--- src/rtl/timer_pkg.sv ---
// Shared definitions for periph_timer: register offsets, bit positions,
// reset values and the run-state encoding.
package timer_pkg;

  localparam logic [4:0] OFF_TCR  = 5'h00;
  localparam logic [4:0] OFF_PSC  = 5'h04;
  localparam logic [4:0] OFF_ARR  = 5'h08;
  localparam logic [4:0] OFF_CNT  = 5'h0C;
  localparam logic [4:0] OFF_SR   = 5'h10;
  localparam logic [4:0] OFF_CAPR = 5'h14;

  localparam int TCR_EN      = 0;
  localparam int TCR_CLR     = 1;
  localparam int TCR_ONESHOT = 2;
  localparam int TCR_IE      = 3;
  localparam int SR_UIF      = 0;
  localparam int SR_CCIF     = 1;

  localparam logic [15:0] PSC_RST  = 16'h0000;
  localparam logic [31:0] ARR_RST  = 32'hFFFF_FFFF;
  localparam logic [31:0] CNT_RST  = 32'h0000_0000;
  localparam logic [31:0] CAPR_RST = 32'h0000_0000;

  typedef enum logic {
    STOPPED = 1'b0,
    RUNNING = 1'b1
  } state_e;

  function automatic logic [4:0] reg_offset(input logic [2:0] word_idx);
    return {word_idx, 2'b00};
  endfunction

endpackage

--- src/rtl/timer_prescaler.sv ---
// 16-bit prescaler: one-cycle tick every psc+1 cycles while enabled. A new
// psc value is only adopted when the count restarts.
module timer_prescaler (
  input  logic        PCLK,
  input  logic        PRESET,
  input  logic        en,
  input  logic        clr,
  input  logic [15:0] psc,
  output logic        tick
);

  logic [15:0] cnt_q, cnt_d;
  logic [15:0] psc_act_q, psc_act_d;

  assign tick = en & (cnt_q == psc_act_q);

  always_comb begin
    cnt_d     = cnt_q;
    psc_act_d = psc_act_q;
    if (!en || clr) begin
      cnt_d     = 16'h0000;
      psc_act_d = psc;
    end else if (cnt_q == psc_act_q) begin
      cnt_d     = 16'h0000;
      psc_act_d = psc;
    end else begin
      cnt_d     = cnt_q + 16'h0001;
      psc_act_d = psc_act_q;
    end
  end

  always_ff @(posedge PCLK or negedge PRESET) begin
    if (!PRESET) begin
      cnt_q     <= 16'h0000;
      psc_act_q <= 16'h0000;
    end else begin
      cnt_q     <= cnt_d;
      psc_act_q <= psc_act_d;
    end
  end

endmodule

--- src/rtl/periph_timer.sv ---
// APB3 zero-wait-state 32-bit timer with prescaler, auto-reload and one-shot.
// Optional input capture channel is built when TIMER_CAPTURE_EN is defined.
module periph_timer
  import timer_pkg::*;
(
  input  logic        PCLK,
  input  logic        PRESET,
  input  logic [31:0] PADDR,
  input  logic        PWRITE,
  input  logic        PSEL,
  input  logic        PENABLE,
  input  logic [31:0] PWDATA,
  output logic [31:0] PRDATA,
  output logic        PREADY,
  input  logic        cap_in,
  output logic        irq
);

  logic        acc_s, wr_s, rd_s;
  logic [4:0]  offset_s;
  logic        wr_tcr_s, wr_psc_s, wr_arr_s, wr_cnt_s, wr_sr_s;
  state_e      state_q, state_d;
  logic        oneshot_q, oneshot_d, ie_q, ie_d;
  logic        uif_q, uif_d, irq_q, irq_d;
  logic [15:0] psc_q, psc_d;
  logic [31:0] arr_q, arr_d, cnt_q, cnt_d;
  logic        tick_s, clr_s, tick_eff_s, wrap_s;
  logic        ccif_s;
  logic [31:0] capr_s;
  logic [31:0] prdata_s;
  logic        unused_s;

  assign acc_s    = PSEL & PENABLE;
  assign wr_s     = acc_s & PWRITE;
  assign rd_s     = acc_s & ~PWRITE;
  assign offset_s = reg_offset(PADDR[4:2]);
  assign wr_tcr_s = wr_s & (offset_s == OFF_TCR);
  assign wr_psc_s = wr_s & (offset_s == OFF_PSC);
  assign wr_arr_s = wr_s & (offset_s == OFF_ARR);
  assign wr_cnt_s = wr_s & (offset_s == OFF_CNT);
  assign wr_sr_s  = wr_s & (offset_s == OFF_SR);
  assign clr_s    = wr_tcr_s & PWDATA[TCR_CLR];

  timer_prescaler u_prescaler (
    .PCLK   (PCLK),
    .PRESET (PRESET),
    .en     (state_q == RUNNING),
    .clr    (clr_s),
    .psc    (psc_q),
    .tick   (tick_s)
  );

  // A tick is dropped when software writes CNT, pulses CLR or clears EN in the same cycle.
  assign tick_eff_s = tick_s & ~clr_s & ~wr_cnt_s & ~(wr_tcr_s & ~PWDATA[TCR_EN]);
  assign wrap_s     = tick_eff_s & (cnt_q >= arr_q);

  always_comb begin
    state_d = state_q;
    case (state_q)
      STOPPED: begin
        if (wr_tcr_s && PWDATA[TCR_EN]) state_d = RUNNING;
        else                            state_d = STOPPED;
      end
      RUNNING: begin
        if (wr_tcr_s)                   state_d = PWDATA[TCR_EN] ? RUNNING : STOPPED;
        else if (wrap_s && oneshot_q)   state_d = STOPPED;
        else                            state_d = RUNNING;
      end
      default: state_d = STOPPED;
    endcase
  end

  always_comb begin
    oneshot_d = wr_tcr_s ? PWDATA[TCR_ONESHOT] : oneshot_q;
    ie_d      = wr_tcr_s ? PWDATA[TCR_IE] : ie_q;
    psc_d     = wr_psc_s ? PWDATA[15:0] : psc_q;
    arr_d     = wr_arr_s ? PWDATA : arr_q;
    if (wr_cnt_s)        cnt_d = PWDATA;
    else if (clr_s)      cnt_d = CNT_RST;
    else if (wrap_s)     cnt_d = 32'h0000_0000;
    else if (tick_eff_s) cnt_d = cnt_q + 32'h0000_0001;
    else                 cnt_d = cnt_q;
    uif_d = wrap_s | (uif_q & ~(wr_sr_s & PWDATA[SR_UIF]));
    irq_d = ie_q & uif_q;
  end

  always_ff @(posedge PCLK or negedge PRESET) begin
    if (!PRESET) begin
      state_q   <= STOPPED;
      oneshot_q <= 1'b0;
      ie_q      <= 1'b0;
      psc_q     <= PSC_RST;
      arr_q     <= ARR_RST;
      cnt_q     <= CNT_RST;
      uif_q     <= 1'b0;
      irq_q     <= 1'b0;
    end else begin
      state_q   <= state_d;
      oneshot_q <= oneshot_d;
      ie_q      <= ie_d;
      psc_q     <= psc_d;
      arr_q     <= arr_d;
      cnt_q     <= cnt_d;
      uif_q     <= uif_d;
      irq_q     <= irq_d;
    end
  end

`ifdef TIMER_CAPTURE_EN
  logic        cap_sync1_q, cap_sync2_q, cap_prev_q, cap_rise_s;
  logic        ccif_q, ccif_d;
  logic [31:0] capr_q, capr_d;

  assign cap_rise_s = cap_sync2_q & ~cap_prev_q;

  always_comb begin
    capr_d = cap_rise_s ? cnt_q : capr_q;
    ccif_d = cap_rise_s | (ccif_q & ~(wr_sr_s & PWDATA[SR_CCIF]));
  end

  always_ff @(posedge PCLK or negedge PRESET) begin
    if (!PRESET) begin
      cap_sync1_q <= 1'b0;
      cap_sync2_q <= 1'b0;
      cap_prev_q  <= 1'b0;
      ccif_q      <= 1'b0;
      capr_q      <= CAPR_RST;
    end else begin
      cap_sync1_q <= cap_in;
      cap_sync2_q <= cap_sync1_q;
      cap_prev_q  <= cap_sync2_q;
      ccif_q      <= ccif_d;
      capr_q      <= capr_d;
    end
  end

  assign ccif_s   = ccif_q;
  assign capr_s   = capr_q;
  assign unused_s = ^{PADDR[31:5], PADDR[1:0]};
`else
  assign ccif_s   = 1'b0;
  assign capr_s   = CAPR_RST;
  assign unused_s = ^{cap_in, PADDR[31:5], PADDR[1:0]};
`endif

  always_comb begin
    prdata_s = 32'h0000_0000;
    if (rd_s) begin
      case (offset_s)
        OFF_TCR:  prdata_s = {28'h0000000, ie_q, oneshot_q, 1'b0, (state_q == RUNNING)};
        OFF_PSC:  prdata_s = {16'h0000, psc_q};
        OFF_ARR:  prdata_s = arr_q;
        OFF_CNT:  prdata_s = cnt_q;
        OFF_SR:   prdata_s = {30'h00000000, ccif_s, uif_q};
        OFF_CAPR: prdata_s = capr_s;
        default:  prdata_s = 32'h0000_0000;
      endcase
    end else begin
      prdata_s = 32'h0000_0000;
    end
  end

  assign PRDATA = prdata_s;
  assign PREADY = acc_s;
  assign irq    = irq_q;

endmodule

--- config.mk ---
export PLATFORM = asap7
export DESIGN_NAME = periph_timer
export DESIGN_NICKNAME = d
export VERILOG_FILES = /design/src/rtl/timer_pkg.sv /design/src/rtl/timer_prescaler.sv /design/src/rtl/periph_timer.sv
export SDC_FILE = /design/constraint.sdc
export NUM_CORES = 1
export LEC_CHECK = 0
export ABC_CLOCK_PERIOD_IN_PS = 1350
export BUFFER_PORTS_ARGS = -buffer_cell BUFx4_ASAP7_75t_R
export CORE_ASPECT_RATIO = 1.5
export CORE_UTILIZATION = 35
export CORNER = WC
export CTS_CLUSTER_DIAMETER = 5
export DETAILED_ROUTE_END_ITERATION = 16
export PLACE_DENSITY_LB_ADDON = 0.1
export SLEW_MARGIN = 20
export SYNTH_ARGS = -nofsm -noshare
export SYNTH_HDL_FRONTEND = slang
export SYNTH_SLANG_ARGS = --single-unit
--- constraint.sdc ---
# times in ps, capacitances in fF
create_clock -name PCLK -period 1350 [get_ports PCLK]
set_clock_uncertainty 20 [all_clocks]
set_input_delay 405 -clock PCLK [delete_from_list [all_inputs] [get_ports PCLK]]
set_output_delay 405 -clock PCLK [all_outputs]
set_load 2 [all_outputs]
==> impl_metrics.csv, run 1 <==
group,metric,value,unit
pwr,seqPwrFrac,36.0,%
grt,grt_most_used_layer,"M3",
pwr,swShare,31.7,%
worst_setup_path,crit_arrival,832,ps
worst_setup_path,end_kind,"output port",
synthesis,yosysTopAreaCell,"DFFASRHQNx1",
grt,grtUsageTotal,8.41,%
final_layout,finalInstanceArea,133,µm²
clocking,cts_setup_buffers,0,
sta,setup_viol,0,
clocking,htree_num_levels,4,
floorplanning,placementRows,80,
placed_design,place_congestion,0.536,
sta,fmax,795,MHz
route,avgRoutedWirePerCell,2.32,µm
pwr,ir_worst_vdd,0.954,mV
pwr,internal_power,0.000220,W
worst_setup_path,crit_fanout,32,
synthesis,seq_area_frac_synth,39.7,%
grt,m4_usage,2.29,%
floorplanning,die_h,23.9,µm
synthesis,synthTopCellsByArea,"DFFASRHQNx1, NAND2x1, NOR2x1",
worst_setup_path,startpoint_type,"input port",
final_layout,n_antenna_cell,0,
synthesis,synth_area,112,µm²
floorplanning,coreArea,314,µm²
sta,worst_pin_slew,236,ps
synthesis,yosysMostFrequentCell,"DFFASRHQNx1",
grt,globalRouteOverflowTotal,0,
grt,m3_usage,18.9,%
clocking,cts_made_buffers,17,
placed_design,portBuffers,73,
pwr,pwr_density_cell,2430,nW/µm²
worst_setup_path,critPathLaunch,"PADDR[3]",
job,cap_violations,0,
clocking,cts_tree,"built",
route,route.detailed.drc,0,
placed_design,dpl_cell_area,126,µm²
placed_design,hpwl,1990,µm
worst_setup_path,crit_required,925,ps
min_path,holdPathStages,1,
floorplanning,initial_core_util,35.6,%
floorplanning,ios,104,
synthesis,synth_cell_types,33,
synthesis,async_flop_share,100,%
worst_setup_path,ff2ff_path_depth,9,
grt,grt_pass1_vias,7624,
synthesis,syn_area_per_cell,0.137,µm²
clocking,clock-sinks,117,
final_layout,nets,1059,
floorplanning,die_area,396,µm²
clocking,clock_tree.buffer_depth,2,
route,via_per_inst,7.12,
min_path,hold_path_class,"reg2reg",
sta,fin_crit,1257,ps
synthesis,synth_cells,815,
grt,grt_pass1_wl,4170,µm
synthesis,synth_ff_type,"DFFASRHQNx1",
route,drt-total-wl,2690,µm
clocking,hold_buffers,0,
min_path,hold_start,"ie_q",
min_path,hold_end,"irq",
clocking,cts_root_buf,"BUFx8",
synthesis,ys_warn_count,1,
synthesis,synth_top_area_share,39.7,%
worst_setup_path,crit_type,"in2out",
sta,drv_slew,0,
worst_setup_path,worstReg2RegEnd,"cnt_q[27]",
route,vias,8269,
final_layout,area_growth_syn_to_layout,19.5,%
run_status,status,"completed",
synthesis,synthTopCellsByCount,"DFFASRHQNx1, NAND2x1, INVx1",
floorplanning,die_w,16.6,µm
final_layout,drive_above_1_share,29.9,%
sta,hold_viol_final,0,
pwr,power.leakage,1410,nW
route,ant_nets,0,
clocking,insertion_delay,114,ps
pwr,power.net_switching,0.000103,W
route,drt-initial-drc-count,189,
clocking,cts_resized,0,
worst_setup_path,r2r_start,"cnt_q[23]",
pwr,clockPowerShare,37.1,%
grt,grt_max_degree,49,
worst_setup_path,regToRegSetupSlack,616,ps
pwr,p_comb_share,26.9,%
grt,grt_use_m2,17.3,%
sta,rsz0062_at_grt,"false",
clocking,clkTransAtPathRegs,17,ps
sta,max_slew_margin,26.3,%
route,dr.pass1.iters,4,
sta,setup_tns,0,ps
synthesis,ys_seq_elements,117,
sta,fin_crit_sh,93.1,%
## layout by cell type, fill, tap and decap left out, types with 3 or more instances in the layout
| cell | count |
|---|---|
| DFFASRHQNx1 | 117 |
| NOR2x1 | 77 |
| BUFx2 | 16 |
| OR3x1 | 27 |
| INVx3 | 5 |
| AOI21x1 | 5 |
| AND2x2 | 16 |
| OR5x1 | 7 |
| AO21x1 | 62 |
| OA22x2 | 22 |
| AOI22x1 | 8 |
| BUFx3 | 3 |
| BUFx10 | 4 |
| AO221x1 | 24 |
| OR4x1 | 8 |
| NAND2x1 | 79 |
| OA21x2 | 50 |
| XNOR2x2 | 24 |
| INVx1 | 78 |
| OR2x2 | 17 |
| AO22x1 | 4 |
| AND5x1 | 22 |
| INVx4 | 4 |
| BUFx16f | 16 |
| AO32x1 | 17 |
| TIEHIx1 | 117 |
| AND3x1 | 23 |
| MAJx2 | 7 |
| AND4x1 | 19 |
| XOR2x2 | 10 |
| OA211x2 | 25 |
| BUFx4 | 72 |
| OAI21x1 | 4 |
## flip-flops by register name, indices dropped and copies added, names as in the netlist
| name | flops |
|---|---|
| state_q | 1 |
| arr_q | 32 |
| irq | 1 |
| oneshot_q | 1 |
| u_prescaler.cnt_q | 16 |
| uif_q | 1 |
| u_prescaler.psc_act_q | 16 |
| psc_q | 16 |
| cnt_q | 32 |
| ie_q | 1 |
## logic make-up (layout without fill, tap and decap cells)
logic type,after synthesis,after routing,synth area share (%)
AND/OR/NAND/NOR,295,295,24.2
flip-flops,117,117,39.7
XOR/XNOR,35,35,5.04
AO/OA/AOI/OAI,228,228,23.5
buffers and inverters,132,203,6.65
adder cells (fa/ha/maj),7,7,0.823
other,1,117,0.0392
## layer usage
layer	routed length, µm	vias up
M4	149	61
M1	-	3130
M6	0	0
M7	0	-
M3	1460	310
M5	67	0
M2	1010	4768
## critical path, cell delays in order
cell and delay (ps):
BUFx4 63, INVx1 56, OR3x1 126, OA22x2 68, AND3x1 40, NOR2x1 16
BUFx4 52
## stage by stage
stage	hold slack [ps]	setup slack (ps)	std cells	util (%)	power (W)
finish	70.2	92.7	1162	42.5	0.000324
global route	73.1	71.4	1162	42.5	0.000335
CTS	69.9	88.7	1162	42.5	0.000326
detailed placement	73.6	88.9	1130	40.3	0.000205
global placement	73.1	87.9	1128	40.2	0.000204
floorplan	67.2	277	931	-	0.000189
## power by group through the flow
stage               Combinational, W  Sequential [W]  Clock (W)
floorplan                  0.0000772        0.000112          0
global placement           0.0000865        0.000118          0
detailed placement         0.0000869        0.000118          0
CTS                        0.0000871        0.000117   0.000122
global route               0.0000915        0.000119   0.000125
finish                     0.0000869        0.000117   0.000120
## worst max-delay path by stage
stage	end	slack, ps
finish	PRDATA[0]	93
global route	PRDATA[0]	71
CTS	PRDATA[0]	89
detailed placement	PRDATA[0]	89
global placement	PRDATA[0]	88
floorplan	PRDATA[23]	277
## area by class of cell
type                    instances  area (µm²)
repair buffers                 93        9.05
multi-input cells             565        59.8
inverters                      78        3.41
flip-flops and latches        117        44.4
clock inverters                10       0.816
well taps                     160        4.67
clock buffers                  22        6.20
tie cells                     117        5.12
fillers                      1688         180
No activity file was read; power rests on OpenSTA's default activity.
==> run 2: changes to the inputs <==
Settings changed: ABC_CLOCK_PERIOD_IN_PS 1350 to 1090, CTS_CLUSTER_SIZE set to 30.
Clock period 1350 ps to 1090 ps, I/O delays scaled along.
==> impl_metrics.csv, run 2 (synthesis gave the netlist of run 1 again) <==
group,metric,value,unit
run_status,status,"completed",
worst_setup_path,crit_fanout,18,
clocking,htree_num_levels,4,
floorplanning,placementRows,80,
floorplanning,die_area,396,µm²
min_path,hold_path_class,"reg2reg",
route,ant_nets,0,
sta,hold_viol_final,0,
final_layout,n_antenna_cell,0,
sta,rsz0062_at_grt,"false",
worst_setup_path,worstReg2RegEnd,"cnt_q[27]",
final_layout,area_growth_syn_to_layout,20.0,%
sta,fin_crit_sh,90.9,%
sta,max_slew_margin,28.7,%
sta,fin_hold_ws,71.8,ps
worst_setup_path,end_kind,"output port",
pwr,p_comb_share,26.8,%
route,dr.pass1.iters,4,
grt,grtUsageTotal,8.42,%
final_layout,largestRegisters,"arr_q: 32 flops, cnt_q: 32 flops",
pwr,power.net_switching,0.000125,W
worst_setup_path,crit_type,"in2out",
route,m2_length,1020,µm
pwr,clockPowerShare,37.3,%
worst_setup_path,crit_arrival,644,ps
sta,drv_slew,0,
floorplanning,die_w,16.6,µm
clocking,cts_made_buffers,17,
final_layout,finalInstanceArea,134,µm²
placed_design,dpl.cell_count,1127,
clocking,clkTransAtPathRegs,17,ps
sta,worst_pin_slew,228,ps
grt,grt_pass1_wl,4160,µm
sta,fin_crit,991,ps
placed_design,portBuffers,73,
placed_design,dpl_cell_area,126,µm²
route,drt-total-wl,2720,µm
grt,grt_max_degree,68,
worst_setup_path,ff2ff_path_depth,9,
final_layout,seq_area,44.4,µm²
floorplanning,ios,104,
clocking,cts_root_buf,"BUFx8",
clocking,hold_buffers,0,
route,drt-initial-drc-count,220,
sta,fmax,1010,MHz
grt,globalRouteOverflowTotal,0,
final_layout,num-fill-cells,1692,
sta,finalWorstSetupSlack,99.3,ps
clocking,insertion_delay,113,ps
route,wl_m3,1470,µm
route,avgRoutedWirePerCell,2.34,µm
final_layout,drive_above_1_share,29.8,%
clocking,cts_setup_buffers,0,
placed_design,pre_cts_ws,97.3,ps
worst_setup_path,critPathLaunch,"PADDR[3]",
final_layout,fin_cells,1160,
placed_design,hpwl,1970,µm
floorplanning,die_h,23.9,µm
final_layout,multi_input_area,59.8,µm²
route,wl_m4,149,µm
worst_setup_path,r2r_start,"cnt_q[23]",
pwr,ir_worst_vdd,1.40,mV
worst_setup_path,crit_required,743,ps
pwr,internal_power,0.000276,W
job,cap_violations,0,
placed_design,place_congestion,0.540,
worst_setup_path,startpoint_type,"input port",
clocking,clock-sinks,117,
worst_setup_path,endpoint,"PRDATA[0]",
grt,grt_pass1_vias,7577,
pwr,pwr_density_cell,3010,nW/µm²
pwr,power.leakage,1420,nW
worst_setup_path,regToRegSetupSlack,292,ps
pwr,seqPwrFrac,35.9,%
floorplanning,initial_core_util,35.6,%
route,via_per_inst,7.16,
final_layout,final_cell_mix,"DFFASRHQNx1, TIEHIx1, NAND2x1",
clocking,cts_tree,"built",
route,route.detailed.drc,0,
sta,setup_viol,0,
final_layout,nets,1058,
pwr,swShare,31.0,%
clocking,cts_resized,0,
sta,setup_tns,0,ps
route,vias,8302,
clocking,clock_tree.buffer_depth,2,
floorplanning,coreArea,314,µm²
run 2: cell count changes in the layout (fill, tap and decap cells not counted):
cell	change
BUFx5	-1
INVx5	-1
BUFx2	-6
BUFx4f	-1
BUFx16f	+1
BUFx3	+5
BUFx12f	+1
BUFx6f	+1
INVx4	-3
BUFx8	+2
run 2: worst min path at each step:
stage	start	cells after the start	slack (ps)	endpoint
2_1_floorplan	ie_q	1	67	irq
3_3_place_gp	uif_q	1	72	uif_q
3_5_place_dp	uif_q	1	72	uif_q
4_1_cts	ie_q	1	71	irq
5_1_grt	ie_q	1	74	irq
6_report	ie_q	1	72	irq
run 2: worst max-delay path: stages:
cell and delay, ps:
BUFx4 40, INVx1 34, OR3x1 35, BUFx3 52, OA22x2 48, AND3x1 40, NOR2x1 16, BUFx4 50
run 2: layer usage:
metal  GRT usage [%]  part of all wire (%)
M6                 0                     0
M2              17.3                    38
M7                 0                     0
M3              18.8                    54
M5              2.45                   2.8
M4              2.16                   5.5
run 2: layout make-up:
type	count	share of cell area (%)
Timing Repair Buffer	92	7.08
Tap cell	160	3.49
Clock inverter	6	0.338
Multi-Input combinational cell	565	44.7
Inverter	78	2.55
Tie cell	117	3.82
Clock buffer	25	4.94
Sequential cell	117	33.1
run 2: stage by stage:
stage | util, % | total power (W)
floorplan | - | 0.000234
global placement | 40.2 | 0.000253
detailed placement | 40.2 | 0.000253
CTS | 42.5 | 0.000405
global route | 42.7 | 0.000417
finish | 42.7 | 0.000403
run 2: power groups by stage:
stage                     combinational [W]  sequential (W)  clock [W]
after global placement             0.000107        0.000146          0
after detailed placement           0.000107        0.000146          0
after global routing               0.000114        0.000147   0.000156
after floorplan                   0.0000954        0.000139          0
after CTS                          0.000108        0.000145   0.000152
final                              0.000108        0.000145   0.000150
==> run 3: changes to the inputs <==
Settings changed: CTS_BUF_LIST set to BUFx4_ASAP7_75t_R.
==> impl_metrics.csv, run 3 (synthesis gave the netlist of run 1 again) <==
group,metric,value,unit
run_status,status,"completed",
route,route.detailed.drc,0,
route,via_per_inst,7.16,
final_layout,drive_above_1_share,29.8,%
floorplanning,die_h,23.9,µm
floorplanning,initial_core_util,35.6,%
final_layout,area_growth_syn_to_layout,16.1,%
route,drt-initial-drc-count,212,
min_path,hold_path_class,"reg2reg",
sta,fmax,1010,MHz
sta,worst_pin_slew,229,ps
floorplanning,die_w,16.6,µm
sta,setup_tns,0,ps
worst_setup_path,r2r_start,"cnt_q[23]",
sta,setup_viol,0,
worst_setup_path,end_kind,"output port",
floorplanning,coreArea,314,µm²
route,wl_m3,1460,µm
floorplanning,ios,104,
worst_setup_path,crit_type,"in2out",
floorplanning,placementRows,80,
pwr,pwr_density_cell,2450,nW/µm²
final_layout,finalInstanceArea,130,µm²
clocking,clock_tree.buffer_depth,2,
worst_setup_path,worstPathCellList,"BUFx4 -> INVx1 -> OR3x1 -> BUFx3 -> OA22x2 -> AND3x1 -> NOR2x1 -> BUFx4",
grt,grt_pass1_wl,4150,µm
route,vias,8303,
pwr,ir_worst_vdd,0.645,mV
final_layout,largestRegisters,"arr_q: 32 flops, cnt_q: 32 flops",
worst_setup_path,slowest_delay,52,ps
placed_design,hpwl,1970,µm
sta,fin_crit,991,ps
clocking,insertion_delay,112,ps
floorplanning,die_area,396,µm²
route,avgRoutedWirePerCell,2.33,µm
sta,fin_crit_sh,90.9,%
route,dr.pass1.iters,4,
route,m2_length,1010,µm
sta,rsz0062_at_grt,"false",
worst_setup_path,crit_arrival,644,ps
grt,globalRouteOverflowTotal,0,
min_path,hold_start,"uif_q",
clocking,cts_made_buffers,17,
worst_setup_path,cpLargestDelayFamily,"buffers and inverters",
worst_setup_path,critPathLaunch,"PADDR[3]",
clocking,cts_setup_buffers,0,
placed_design,place_congestion,0.540,
worst_setup_path,path_buf_inv,4,
grt,grtUsageTotal,8.40,%
route,drt-total-wl,2710,µm
clocking,clock-sinks,117,
job,cap_violations,0,
placed_design,portBuffers,73,
final_layout,final_cell_mix,"DFFASRHQNx1, TIEHIx1, BUFx4",
clocking,hold_buffers,0,
clocking,clkTransAtPathRegs,30,ps
final_layout,n_antenna_cell,0,
sta,hold_viol_final,0,
sta,max_slew_margin,28.6,%
grt,grt_max_degree,68,
worst_setup_path,worst_path_max_delay_cell,"BUFx3",
clocking,cts_resized,0,
clocking,htree_num_levels,4,
route,wl_m4,151,µm
worst_setup_path,cp_common_cell,"BUFx4",
clocking,cts_root_buf,"BUFx4",
route,ant_nets,0,
placed_design,dpl_cell_area,126,µm²
grt,grt_pass1_vias,7566,
worst_setup_path,startpoint_type,"input port",
route,top_layer,"M5",
clocking,cts_tree,"built",
worst_setup_path,crit_required,743,ps
worst_setup_path,crit_fanout,18,
pwr,power.leakage,1310,nW
final_layout,nets,1058,
sta,drv_slew,0,
[run 3: cell count changes in the layout (fill, tap and decap cells not counted), sizes merged]
cell	before	now
INV	84	90
BUF	117	111
[run 3: worst paths after layout]
| path | end | slack (ps) | cells past startpoint |
|---|---|---|---|
| setup reg to reg | cnt_q[27] | 297 | 9 |
| hold reg to reg | uif_q | 72 | 1 |
| max in group asynchronous | arr_q[1] | 602 | 3 |
| min in group asynchronous | psc_q[14] | 196 | 1 |
| hold / removal | uif_q | 72 | 1 |
| setup / recovery | PRDATA[0] | 99 | 8 |
[run 3: cell type report]
| cell class | count | area (µm²) |
|---|---|---|
| Clock buffer | 19 | 1.94 |
| Clock inverter | 12 | 0.802 |
| Fill cell | 1711 | 184 |
| Inverter | 78 | 3.41 |
| Multi-Input combinational cell | 565 | 59.8 |
| Sequential cell | 117 | 44.4 |
| Tap cell | 160 | 4.67 |
| Tie cell | 117 | 5.12 |
| Timing Repair Buffer | 92 | 9.48 |
[run 3: stage by stage]
| step | hold WS (ps) | setup WS, ps | cells | power (W) | utilization [%] |
|---|---|---|---|---|---|
| 2_1_floorplan | 67.2 | 173 | 931 | 0.000234 | - |
| 3_3_place_gp | 72.4 | 96.7 | 1127 | 0.000253 | 40.2 |
| 3_5_place_dp | 72.5 | 97.3 | 1127 | 0.000253 | 40.2 |
| 4_1_cts | 71.6 | 95.8 | 1158 | 0.000319 | 41.1 |
| 5_1_grt | 73.6 | 85.9 | 1160 | 0.000331 | 41.3 |
| 6_report | 71.9 | 99.0 | 1160 | 0.000318 | 41.3 |
[run 3: layer usage]
layer	track usage (%)	vias to the layer above
M5	2.80	0
M3	18.7	335
M2	17.3	4779
M6	0	0
M7	0	-
M1	-	3127
M4	1.88	62
[run 3: power by group]
group | leakage (nW) | switching (W) | internal (W)
Clock | 42.3 | 0.0000388 | 0.0000272
Sequential | 286 | 0.0000296 | 0.000114
Combinational | 986 | 0.0000468 | 0.0000601
